$ cat src/rtl/audio_i2s_tx.sv
// audio_i2s_tx: stereo I2S / left-justified serial audio transmitter with sample FIFO.
//   clk_audio_bit_i  bit clock, all logic on its rising edge
//   reset_n_i        asynchronous active-low reset
//   enable_i         transmit enable, sampled at frame boundaries only
//   sample_l_i/r_i   stereo frame offered by the producer
//   sample_valid_i   producer handshake; accepted when sample_ready_o is high
//   sample_ready_o   FIFO not full
//   fifo_level_o     frames currently held
//   underrun_o       one-cycle pulse after a frame started with an empty FIFO
//   audio_data_o     serial data, MSB first, zero padded
//   audio_ws_o       word select, 0 = left slot, 1 = right slot
module audio_i2s_tx #(
  parameter int SAMPLE_WIDTH  = 16,
  parameter int SLOT_WIDTH    = 32,
  parameter int FIFO_DEPTH    = 4,
  parameter int I2S_MODE      = 1,
  parameter int UNDERRUN_MUTE = 1
) (
  input  logic                          clk_audio_bit_i,
  input  logic                          reset_n_i,
  input  logic                          enable_i,
  input  logic [SAMPLE_WIDTH-1:0]       sample_l_i,
  input  logic [SAMPLE_WIDTH-1:0]       sample_r_i,
  input  logic                          sample_valid_i,
  output logic                          sample_ready_o,
  output logic [$clog2(FIFO_DEPTH):0]   fifo_level_o,
  output logic                          underrun_o,
  output logic                          audio_data_o,
  output logic                          audio_ws_o
);
  localparam int AW = $clog2(FIFO_DEPTH);
  localparam int LW = AW + 1;
  localparam int FW = 2 * SLOT_WIDTH;
  localparam int CW = $clog2(FW);
  localparam int SHIFT = SLOT_WIDTH - SAMPLE_WIDTH - I2S_MODE;
  localparam logic [CW-1:0] CNT_HALF = CW'(SLOT_WIDTH);
  localparam logic [CW-1:0] CNT_LAST = CW'(FW - 1);
  localparam logic [LW-1:0] LVL_FULL = LW'(FIFO_DEPTH);
  typedef enum logic {IDLE, RUN} state_t;
  state_t state_q, state_d;
  logic [CW-1:0] cnt_q, cnt_d;
  logic [FW-1:0] sh_q, sh_d, src;
  logic [SLOT_WIDTH-1:0] slot_l, slot_r;
  logic [SAMPLE_WIDTH-1:0] mem_l [FIFO_DEPTH];
  logic [SAMPLE_WIDTH-1:0] mem_r [FIFO_DEPTH];
  logic [SAMPLE_WIDTH-1:0] last_l_q, last_r_q, new_l, new_r;
  logic [AW-1:0] wr_q, rd_q;
  logic [LW-1:0] level_q, level_d;
  logic data_d, ws_d, underrun_d, empty, push, pop, frame_start, active;
  assign fifo_level_o = level_q;
  // The whole frame lives in one shift register whose MSB is the next bit out;
  // each slot is pre-positioned so the I2S delay and zero padding fall out naturally.
  always_comb begin
    empty          = level_q == '0;
    sample_ready_o = level_q != LVL_FULL;
    push           = sample_valid_i && sample_ready_o;
    frame_start    = enable_i && (state_q == IDLE || cnt_q == '0);
    pop            = frame_start && !empty;
    underrun_d     = frame_start && empty;
    active         = frame_start || (state_q == RUN && cnt_q != '0);
    new_l          = !empty ? mem_l[rd_q] : (UNDERRUN_MUTE != 0 ? '0 : last_l_q);
    new_r          = !empty ? mem_r[rd_q] : (UNDERRUN_MUTE != 0 ? '0 : last_r_q);
    slot_l         = SLOT_WIDTH'(new_l) << SHIFT;
    slot_r         = SLOT_WIDTH'(new_r) << SHIFT;
    src            = frame_start ? {slot_l, slot_r} : sh_q;
    sh_d           = active ? src << 1 : sh_q;
    data_d         = active && src[FW-1];
    ws_d           = active && cnt_q >= CNT_HALF;
    cnt_d          = (!active || cnt_q == CNT_LAST) ? '0 : cnt_q + CW'(1);
    state_d        = active ? RUN : IDLE;
    level_d        = level_q + LW'(push) - LW'(pop);
  end
  always_ff @(posedge clk_audio_bit_i or negedge reset_n_i) begin
    if (!reset_n_i) begin
      state_q      <= IDLE;
      cnt_q        <= '0;
      sh_q         <= '0;
      last_l_q     <= '0;
      last_r_q     <= '0;
      wr_q         <= '0;
      rd_q         <= '0;
      level_q      <= '0;
      audio_data_o <= 1'b0;
      audio_ws_o   <= 1'b0;
      underrun_o   <= 1'b0;
    end else begin
      state_q      <= state_d;
      cnt_q        <= cnt_d;
      sh_q         <= sh_d;
      level_q      <= level_d;
      audio_data_o <= data_d;
      audio_ws_o   <= ws_d;
      underrun_o   <= underrun_d;
      if (push) wr_q <= wr_q + AW'(1);
      if (pop) begin
        rd_q     <= rd_q + AW'(1);
        last_l_q <= new_l;
        last_r_q <= new_r;
      end
    end
  end
  always_ff @(posedge clk_audio_bit_i) begin
    if (push) begin
      mem_l[wr_q] <= sample_l_i;
      mem_r[wr_q] <= sample_r_i;
    end
  end
endmodule

$ cat config.mk
export PLATFORM = ihp-sg13g2
export DESIGN_NAME = audio_i2s_tx
export DESIGN_NICKNAME = d
export VERILOG_FILES = /design/src/rtl/audio_i2s_tx.sv
export SDC_FILE = /design/constraint.sdc
export NUM_CORES = 1
export LEC_CHECK = 0
export ABC_AREA = 1
export BUFFER_PORTS_ARGS = -buffer_cell sg13g2_buf_2
export CAP_MARGIN = 20
export CORE_AREA = 18 18 269 272
export CTS_CLUSTER_SIZE = 4
export DETAILED_ROUTE_END_ITERATION = 8
export DIE_AREA = 0 0 287 290
export GPL_TIMING_DRIVEN = 0
export HOLD_SLACK_MARGIN = 0.05
export PLACE_DENSITY = 0.45
export SLEW_MARGIN = 20
export SYNTH_ARGS = -nofsm -noshare
export SYNTH_HDL_FRONTEND = slang
export SYNTH_SLANG_ARGS = --single-unit
$ cat constraint.sdc
create_clock -name clk_audio_bit_i -period 1.85 [get_ports clk_audio_bit_i]
set_clock_uncertainty 0.1 [all_clocks]
set_input_delay 0.185 -clock clk_audio_bit_i [delete_from_list [all_inputs] [get_ports clk_audio_bit_i]]
set_output_delay 0.185 -clock clk_audio_bit_i [all_outputs]
set_load 0.02 [all_outputs]
# Word level (Yosys, flattened, before mapping)
# Memory sizes are Yosys's and may differ from the RTL's.
# Cells that the tools add are included.
[op_classes] shifts=0 n_reduce_logical=15 multipliers=0 n_bitwise=1 n_mux=7 add_sub_neg=5 magnitude_cmp=1 div_mod_pow=0 n_eq_ne=2
[ops] operator="$mux 64" n=1
[ops] operator="$mux 16" n=2
[ops] operator="$logic_and 1x1->1" n=7
[ops] operator="$add 6x1->6 const B" n=1
[ops] operator="$eq 6x6->1 const B" n=1
[ops] operator="$ge 6x6->1 const B" n=1
[ops] operator="$logic_not 6->1" n=1
[ops] operator="$mux 6" n=1
[ops] operator="$reduce_bool 6->1" n=1
[ops] operator="$add 2x1->2 const B" n=2
[ops] operator="$add 3x1->3" n=1
[ops] operator="$logic_not 3->1" n=1
[ops] operator="$logic_or 1x1->1" n=3
[ops] operator="$mux 1" n=3
[ops] operator="$ne 3x3->1 const B" n=1
[ops] operator="$sub 3x1->3" n=1
[ops] operator="$logic_not 1->1" n=2
[ops] operator="$not 1->1" n=1
[word_totals] register_bits=80 n_memories=2 romBits=0 wordCells=42 ram_bits=128 input_bits=36 output_inout_bits=7 latch_bits=0
[mem_list] name="mem_l" words=4 word_bits=16 rd=1 rd_ports_with_merged_regs=0 wr=1 line_no="44" rtl="logic [SAMPLE_WIDTH-1:0] mem_l [FIFO_DEPTH];"
[mem_list] name="mem_r" words=4 word_bits=16 rd=1 rd_ports_with_merged_regs=0 wr=1 line_no="45" rtl="logic [SAMPLE_WIDTH-1:0] mem_r [FIFO_DEPTH];"

# Logic depth before layout (Yosys ltp)
# Gate-level depths: netlist of run 1.
[logic_depth] depth_word=7 mapped_depth=10 mapped_depth_nobuf=10

# Worst setup path after synthesis of run 1
# Ideal clock, no wire load.
[synth_path] path_type="register -> register" startpoint="register level_q[1] (netlist: fifo_level_o[1])" endpoint="register level_q[2] (netlist: fifo_level_o[2])" setup_slack_ns=0.455 t_arrival_ns=1.177 setup_ns=0.118 synth_period_minus_slack_ns=1.395 path_buffers=0 stages_incl_launch_ff=10 t_required_ns=1.632 path_cell_list="dfrbpq_1 > inv_2 > nand3_1 > nand2_2 > nand4_1 > xnor2_1 > nand2_2 > nand2_2 > nand2_1 > nand2_1"
[synth_between] elab_chain_cells=4 elab_cells_between_ends=7 classes_between="add/sub (2); eq/ne (1); reduce/logical (4)"
[synth_lines] element="from (decl)" line_no="48" rtl="logic [LW-1:0] level_q, level_d;"
[synth_lines] element="from (signal assigned)" line_no="90" rtl="level_q <= level_d;"
[synth_lines] element="$ne 3x3->1" line_no="55" rtl="sample_ready_o = level_q != LVL_FULL;"
[synth_lines] element="net sample_ready_o" line_no="25" rtl="output logic sample_ready_o,"
[synth_lines] element="$logic_and 1x1->1" line_no="56" rtl="push = sample_valid_i && sample_ready_o;"
[synth_lines] element="$add 3x1->3" line_no="71" rtl="level_d = level_q + LW'(push) - LW'(pop);"
[synth_lines] element="$sub 3x1->3" line_no="71"
[synth_lines] element="net level_d[2]" line_no="48"
# The timed path passes the listed nets, and every way through them passes these cells.
# A chain may end at the register's enable or synchronous reset.

# Final worst setup path of run 1
[layout_path] startpoint="register level_q[1] (netlist: fifo_level_o[1])" endpoint="memory mem_l[0][5]"
[layout_between] elab_chain_cells=4
[layout_lines] element="$ne 3x3->1" line_no="55"
[layout_lines] element="$logic_and 1x1->1" line_no="56"
[layout_lines] element="$mux 1" line_no="103" rtl="if (push) begin"
[layout_lines] element="$mux 1 (not written as such)" line_no="104" rtl="mem_l[wr_q] <= sample_l_i;"
[layout_lines] element="to (decl)" line_no="44"
# No other way between the ends.

==> flow_metrics.env, run 1 <==
export IMPL_drv_cap=0
export IMPL_clockBufferDepth=3
export IMPL_cp_max_fo=8
export IMPL_vdd_drop_max_mv=25.9
export IMPL_antenna_found_initial=0
export IMPL_drtIter0Drc=273
export IMPL_hold_viol=0
export IMPL_die_area_mm2=0.0832
export IMPL_wl_metal4_um=421
export IMPL_status="complete, but fails checks"
export IMPL_synth_common_cells="o21ai_1, nand2_1, dfrbpq_1"
export IMPL_yosysTopAreaCellShare=0.607
export IMPL_wl_per_cell_um=27.6
export IMPL_required_ns=1.99
export IMPL_crit_type="reg2reg"
export IMPL_period_needed_ns=1.66
export IMPL_startpoint_type="register"
export IMPL_cts_sinks=193
export IMPL_yosysTopAreaCell="dfrbpq_1"
export IMPL_place_hpwl_um=27100
export IMPL_diodes=0
export IMPL_cts_buffers=49
export IMPL_grt_pass1_wl_um=53700
export IMPL_h_tree_depth=5
export IMPL_grt_pass1_vias=7663
export IMPL_drc=0
export IMPL_synth_seq_cells=193
export IMPL_start_util=0.249
export IMPL_holdCritPathClass="in2async"
export IMPL_clk_pin_slew_ns=0.03
export IMPL_slew_viol_final=0
export IMPL_drtPass1Iterations=4
export IMPL_relSlewSlack=0.889
export IMPL_failed_checks="fanout limit"
export IMPL_grt_ovfl_total=0
export IMPL_tns_ns=0
export IMPL_slowest_delay_ns=0.23
export IMPL_wl_metal2_um=18300
export IMPL_vias=7114
export IMPL_cp_cell_sequence="inv_2 > nand3_1 > nand2_2 > inv_2 > nand3_1 > buf_2 > buf_2 > buf_1 > buf_1 > o21ai_1"
export IMPL_finalInstanceArea_mm2=0.0195
export IMPL_synthTopCellsByArea="dfrbpq_1, o21ai_1, nand2_1, inv_1, buf_1"
export IMPL_yosys_warnings=1
export IMPL_grt_max_degree=17
export IMPL_slowest_stage="dfrbpq_1"
export IMPL_yosysMostFrequentCell="o21ai_1"
export IMPL_placed_cell_area_mm2=0.0174
export IMPL_num_rows=66
export IMPL_synthFlopType="dfrbpq_1"
export IMPL_crit_buf_inv=6
export IMPL_drtAntennaViolNets=0
export IMPL_synth_seq_area_share=0.607
export IMPL_syn_area_mm2=0.0156
export IMPL_cts_root_buf="buf_8"
export IMPL_worst_slew_pin_slew_ns=0.279
export IMPL_finalSetupViolCount=0
export IMPL_pwr_density_cell_mw_per_mm2=831
export IMPL_synth_cell_type_count=22
export IMPL_gp_congestion=0.457
export IMPL_port_buffers=42
export IMPL_cts_tree="done"
export IMPL_syn2layout_area_growth_pct=25.2
export IMPL_dieHeight_um=290
export IMPL_wirelength_um=35400
export IMPL_drive_above_1_share=0.102
export IMPL_fanout_violations=1
export IMPL_rsz0062_at_grt="true"
export IMPL_grt_usage=0.0570
export IMPL_final_nets=1322
export IMPL_r2r_setup_slack_ns=0.19
export IMPL_max_freq_mhz=603
export IMPL_finalCritPeriodShare=0.896
export IMPL_endpoint_kind="register"
export IMPL_syn_area_per_cell_um2=16.3
export IMPL_clkLatencyLatePin_ns=0.38
export IMPL_wl_metal3_um=16700
export IMPL_nWellTaps=0
export IMPL_cp_arrival_ns=1.80
export IMPL_cpLargestDelayFamily="buffers and inverters"
export IMPL_p_leak_nw=2780
export IMPL_io_pins=43
export IMPL_core_mm2=0.0625
export IMPL_viasPerCell=5.54
export IMPL_die_x_um=287
export IMPL_netlist_instances=959
[cell families (layout without fill, tap and decap cells)]
| group | count (synthesis) | in the layout | share of synthesized area |
|---|---|---|---|
| and+or+nand+nor | 319 | 319 | 0.155 |
| AOI/OAI and AO/OA | 287 | 287 | 0.169 |
| DFF | 193 | 193 | 0.607 |
| buffers and inverters | 152 | 351 | 0.0631 |
| xor gates and xnor gates | 7 | 7 | 0.00652 |
| other | 1 | 128 | 0.000466 |
[area by class of cell]
type                            count  area [um2]
Fill cell                        4189       43000
Timing Repair Buffer              149        1500
Buffer                             63         495
Inverter                           89         490
Multi-Input combinational cell    613        5140
Tie cell                          128         929
Clock buffer                       49        1500
Clock inverter                      1        5.44
Sequential cell                   193        9450
[per-layer routing]
metal | share of wire | track usage
Metal5 | 0.00034 | 0
Metal4 | 0.012 | 0
Metal3 | 0.47 | 0.0985
Metal2 | 0.52 | 0.132
[state kept, by name, indices dropped and copies added, names as in the netlist]
| signal | count |
|---|---|
| audio_data_o | 1 |
| audio_ws_o | 1 |
| cnt_q | 6 |
| fifo_level_o | 3 |
| mem_l | 64 |
| mem_r | 64 |
| rd_q | 2 |
| sh_q | 48 |
| state_q | 1 |
| underrun_o | 1 |
| wr_q | 2 |
[worst register-to-register path: cells and delay by family, from the launching register on]
family,cells,stage delay [ns]
compound gates,1,0.13
flops,1,0.23
buf+inv,6,0.76
simple gates,3,0.30
[per-stage QoR]
step	hold WS, ns	setup WS [ns]	total power [W]	util	std cells
finish	0.181	0.193	0.0162	0.312	1285
global route	0.171	-0.00465	0.0171	0.312	1285
CTS	0.168	0.0482	0.0163	0.312	1285
detailed placement	0.177	0.0775	0.0124	0.279	1201
global placement	0.172	0.319	0.0121	0.270	1128
floorplan	0.156	0.455	0.0108	-	1086
[report_power, final]
part           total (W)  internal (W)  switching (W)
Sequential       0.00864       0.00809       0.000545
Combinational    0.00370       0.00126        0.00244
Clock            0.00389       0.00257        0.00131
[worst paths after layout]
path | startpoint | endpoint | cells after the start
min | reset_n_i | audio_ws_o | 3
max reg2reg | fifo_level_o[1] | mem_l[0][5] | 10
max | fifo_level_o[1] | mem_l[0][5] | 10
max in group asynchronous | reset_n_i | sh_q[16] | 5
min reg2reg | cnt_q[0] | cnt_q[0] | 1
min in group clk_audio_bit_i | cnt_q[0] | cnt_q[0] | 1
[placed cells by master, fill, tap and decap left out, drive strengths merged]
cell type | Yosys | routed
tiehi | 1 | 128
inv | 89 | 90
a21oi | 35 | 35
nand2 | 242 | 242
nor2b | 2 | 2
nand3b | 1 | 1
dlygate4sd3 | 0 | 34
buf | 63 | 227
nand3 | 26 | 26
xor2 | 1 | 1
dfrbpq | 193 | 193
nor3 | 5 | 5
nor2 | 42 | 42
xnor2 | 6 | 6
nand4 | 1 | 1
a22oi | 13 | 13
o21ai | 239 | 239
[what timing repair did]
action                                  in CTS  in global routing
endpoints found under the hold margin      134                  0
endpoints found under the setup margin       0                 76
setup buffers                                0                  0
hold buffers                                34                  0
resized for setup                            0                 17
No activity file was read; power rests on OpenSTA's default activity.
==> inputs of run 2 (changes only) <==
--- a/config.mk
+++ b/config.mk
@@ -15,6 +15,7 @@
 export GPL_TIMING_DRIVEN = 0
 export HOLD_SLACK_MARGIN = 0.05
 export PLACE_DENSITY = 0.45
+export REMOVE_ABC_BUFFERS = 1
 export SLEW_MARGIN = 20
 export SYNTH_ARGS = -nofsm -noshare
 export SYNTH_HDL_FRONTEND = slang
==> flow_metrics.env, run 2 (synthesis gave the netlist of run 1 again) <==
export IMPL_status="complete, but fails checks"
export IMPL_failed_checks="fanout limit"
export IMPL_relSlewSlack=0.891
export IMPL_dieHeight_um=290
export IMPL_power_internal_w=0.0119
export IMPL_wl_metal2_um=16300
export IMPL_p_switching_w=0.00398
export IMPL_cts_buffers=49
export IMPL_clockBufferDepth=3
export IMPL_startpoint_type="register"
export IMPL_finalSetupViolCount=0
export IMPL_reg2reg_from="rd_q[1]"
export IMPL_core_mm2=0.0625
export IMPL_hold_viol=0
export IMPL_io_pins=43
export IMPL_viasPerCell=5.44
export IMPL_pwr_density_cell_mw_per_mm2=817
export IMPL_h_tree_depth=5
export IMPL_final_common_cell="o21ai_1"
export IMPL_cts_root_buf="buf_8"
export IMPL_placed_cell_area_mm2=0.0172
export IMPL_vdd_drop_max_mv=12.0
export IMPL_cp_max_fo=8
export IMPL_place_hpwl_um=23100
export IMPL_grt_max_degree=17
export IMPL_grt_pass1_wl_um=48700
export IMPL_critPathLaunch="rd_q[1]"
export IMPL_syn2layout_area_growth_pct=24.6
export IMPL_period_needed_ns=1.68
export IMPL_antenna_found_initial=0
export IMPL_seq_power_share=0.544
export IMPL_cp_arrival_ns=1.83
export IMPL_port_buffers=42
export IMPL_wl_per_cell_um=24.6
export IMPL_cts_tree="done"
export IMPL_finalCritPeriodShare=0.909
export IMPL_start_util=0.249
export IMPL_layout_common_cells="o21ai_1, nand2_1, dfrbpq_1"
export IMPL_swShare=0.251
export IMPL_drive_above_1_share=0.104
export IMPL_vias=6866
export IMPL_die_x_um=287
export IMPL_endpoint_kind="register"
export IMPL_die_area_mm2=0.0832
export IMPL_grt_usage=0.0503
export IMPL_crit_type="reg2reg"
export IMPL_required_ns=2.00
export IMPL_drtIter0Drc=230
export IMPL_grt_pass1_vias=7409
export IMPL_fanout_violations=1
export IMPL_gp_congestion=0.457
export IMPL_nWellTaps=0
export IMPL_tns_ns=0
export IMPL_num_rows=66
export IMPL_clkLatencyLatePin_ns=0.38
export IMPL_drtAntennaViolNets=0
export IMPL_finalInstanceArea_mm2=0.0194
export IMPL_holdCritPathClass="in2async"
export IMPL_r2r_cells=10
export IMPL_regArea_mm2=0.00945
export IMPL_slew_viol_final=0
export IMPL_pwr_share_clk=0.245
export IMPL_final_nets=1299
export IMPL_cts_sinks=193
export IMPL_grt_ovfl_total=0
export IMPL_drtPass1Iterations=5
export IMPL_wl_metal3_um=14500
export IMPL_rsz0062_at_grt="false"
export IMPL_worst_slew_pin_slew_ns=0.274
export IMPL_diodes=0
export IMPL_drc=0
export IMPL_p_leak_nw=2780
export IMPL_top_regs="mem_l: 64 flops, mem_r: 64 flops, sh_q: 48 flops"
export IMPL_max_freq_mhz=595
export IMPL_p_comb_frac=0.210
export IMPL_fill_cells=4199
export IMPL_wirelength_um=31000
export IMPL_drv_cap=0
export IMPL_multi_input_area_mm2=0.00515
export IMPL_wl_metal4_um=280
export IMPL_clk_pin_slew_ns=0.03
run 2: area by class of cell:
cell class,count,share of cell area
clock inverters,1,0.000280
clock buffers,49,0.0774
multi-input cells,613,0.265
tie cells,128,0.0478
repair buffers,189,0.0972
flip-flops and latches,193,0.487
inverters,89,0.0255
run 2: worst paths after layout:
kind / to / slack, ns
worst min-delay path: sh_q[43] / 0.18
worst max register to register: sh_q[25] / 0.17
worst min register to register: cnt_q[0] / 0.18
max in group asynchronous: sh_q[60] / 0.74
min in group clk_audio_bit_i: cnt_q[0] / 0.18
worst max-delay path: sh_q[25] / 0.17
run 2: critical path, stage by stage (launching register included):
cell and delay, ns:
dfrbpq_1 0.20, buf_1 0.14, buf_2 0.16, inv_1 0.04, buf_1 0.18, buf_4 0.20
buf_2 0.18, o21ai_1 0.08, o21ai_1 0.15, nand2_1 0.09, nand3_1 0.05
run 2: power by group through the flow:
stage               logic (W)  registers, W  clock network, W
floorplan             0.00201       0.00875                 0
global placement      0.00289       0.00902                 0
detailed placement    0.00329       0.00869                 0
CTS                   0.00338       0.00865           0.00395
global route          0.00387       0.00877           0.00412
finish                0.00334       0.00864           0.00389
run 2: timing repair:
item	in CTS	in global routing
endpoints found under the hold margin	136	0
setup buffers	0	6
endpoints found under the setup margin	71	54
pin swaps	1	2
hold buffers	34	0
gates resized for setup	23	17
run 2: metal layers:
layer | part of all wire | track usage
Metal5 | 0 | 0
Metal2 | 0.52 | 0.116
Metal4 | 0.0090 | 0
Metal3 | 0.47 | 0.0870
run 2: through the flow:
stage | util | power (W) | hold slack (ns) | cells | setup slack [ns]
CTS | 0.309 | 0.0160 | 0.181 | 1257 | 0.00225
global placement | 0.262 | 0.0119 | 0.171 | 1065 | -2.31
finish | 0.311 | 0.0159 | 0.180 | 1262 | 0.168
detailed placement | 0.275 | 0.0120 | 0.173 | 1174 | -0.768
floorplan | - | 0.0108 | 0.157 | 1023 | -0.677
global route | 0.311 | 0.0168 | 0.197 | 1262 | 0.00670
==> inputs of run 3 (changes only) <==
--- a/config.mk
+++ b/config.mk
@@ -14,7 +14,7 @@
 export DIE_AREA = 0 0 287 290
 export GPL_TIMING_DRIVEN = 0
 export HOLD_SLACK_MARGIN = 0.05
-export PLACE_DENSITY = 0.45
+export PLACE_DENSITY = 0.39
 export REMOVE_ABC_BUFFERS = 1
 export SLEW_MARGIN = 20
 export SYNTH_ARGS = -nofsm -noshare
==> flow_metrics.env, run 3 (synthesis gave the netlist of run 1 again) <==
export IMPL_status="complete, but fails checks"
export IMPL_failed_checks="fanout limit"
export IMPL_worst_slew_pin_slew_ns=0.274
export IMPL_gp_congestion=0.452
export IMPL_diodes=0
export IMPL_tns_ns=0
export IMPL_cts_sinks=193
export IMPL_start_util=0.249
export IMPL_startpoint_type="register"
export IMPL_grt_pass1_vias=7439
export IMPL_top_regs="mem_l: 64 flops, mem_r: 64 flops, sh_q: 48 flops"
export IMPL_relSlewSlack=0.891
export IMPL_num_rows=66
export IMPL_layout_common_cells="o21ai_1, nand2_1, dfrbpq_1"
export IMPL_holdCritPathClass="reg2reg"
export IMPL_place_hpwl_um=24500
export IMPL_grt_pass1_wl_um=50300
export IMPL_grt_max_degree=17
export IMPL_final_nets=1297
export IMPL_grt_usage=0.0525
export IMPL_io_pins=43
export IMPL_cts_buffers=49
export IMPL_wirelength_um=32600
export IMPL_finalCritPeriodShare=0.918
export IMPL_slew_viol_final=0
export IMPL_endpoint_kind="register"
export IMPL_final_common_cell="o21ai_1"
export IMPL_cp_max_fo=8
export IMPL_required_ns=2.00
export IMPL_syn2layout_area_growth_pct=24.4
export IMPL_crit_type="reg2reg"
export IMPL_vdd_drop_max_mv=45.4
export IMPL_drive_above_1_share=0.105
export IMPL_clockBufferDepth=3
export IMPL_hold_viol=0
export IMPL_drv_cap=0
export IMPL_pwr_density_cell_mw_per_mm2=822
export IMPL_cts_root_buf="buf_8"
export IMPL_dieHeight_um=290
export IMPL_die_area_mm2=0.0832
export IMPL_clkLatencyLatePin_ns=0.37
export IMPL_cp_arrival_ns=1.85
export IMPL_p_leak_nw=2780
export IMPL_vias=6837
export IMPL_clk_pin_slew_ns=0.03
export IMPL_drtPass1Iterations=6
export IMPL_fill_cells=4218
export IMPL_fanout_violations=1
export IMPL_h_tree_depth=5
export IMPL_wl_per_cell_um=25.8
export IMPL_grt_ovfl_total=0
export IMPL_drc=0
export IMPL_die_x_um=287
export IMPL_antenna_found_initial=0
export IMPL_nWellTaps=0
export IMPL_max_freq_mhz=589
export IMPL_cts_tree="done"
export IMPL_core_mm2=0.0625
export IMPL_period_needed_ns=1.70
export IMPL_drtIter0Drc=194
export IMPL_port_buffers=42
export IMPL_finalSetupViolCount=0
export IMPL_drtAntennaViolNets=0
export IMPL_fin_util=0.310
export IMPL_viasPerCell=5.43
[run 3: metrics by stage]
step                cells  hold WS (ns)  area, um2  setup slack, ns  power (W)
CTS                  1259         0.189      19300          0.00111     0.0160
floorplan            1023         0.157      16000           -0.677     0.0108
global placement     1065         0.172      16400            -2.39     0.0120
finish               1260         0.180      19400            0.151     0.0159
detailed placement   1174         0.180      17200           -0.755     0.0120
global route         1260         0.198      19400          -0.0123     0.0169
[run 3: repair_timing]
item,in CTS,in global routing
gates resized for setup,20,20
pin swaps,1,1
hold endpoints to repair,135,0
endpoints found under the setup margin,69,71
setup buffers,1,1
hold buffers,35,0
[run 3: critical path, stage by stage (launching register included)]
cell and delay [ns]:
dfrbpq_1 0.19, nor2_2 0.06, nand3_1 0.10, nand2_2 0.06
buf_4 0.13, inv_4 0.06, buf_4 0.11, buf_8 0.09
nor2_2 0.09, buf_2 0.16, buf_2 0.14, buf_2 0.15
nand2_1 0.07, nand3_1 0.04
[run 3: final cells by class]
type                            count  area (um2)  area share
Inverter                           89         495      0.0255
Tie cell                          128         929      0.0479
Timing Repair Buffer              187        1850      0.0956
Sequential cell                   193        9450       0.487
Clock inverter                      1        5.44    0.000281
Multi-Input combinational cell    613        5150       0.266
Clock buffer                       49        1500      0.0775
[run 3: path summary, 6_finish.rpt]
path,cells past startpoint,slack (ns),endpoint,from
setup / recovery,13,0.15,sh_q[59],cnt_q[3]
hold / removal,1,0.18,cnt_q[0],cnt_q[0]
setup reg to reg,13,0.15,sh_q[59],cnt_q[3]
hold reg to reg,1,0.18,cnt_q[0],cnt_q[0]
max in group asynchronous,6,0.47,sh_q[39],reset_n_i
min in group asynchronous,3,0.41,cnt_q[5],reset_n_i
[run 3: where the power goes]
part | switching, W | total [W] | internal [W]
Combinational | 0.00219 | 0.00341 | 0.00122
Clock | 0.00134 | 0.00391 | 0.00257
Sequential | 0.000527 | 0.00862 | 0.00809
Total | 0.00406 | 0.0159 | 0.0119
[run 3: routing by layer]
metal	track usage	wire [um]	up-vias
Metal1	-	-	3753
Metal2	0.118	16900	3066
Metal3	0.0933	15500	18
Metal4	0	91	0
Metal5	0	0	-
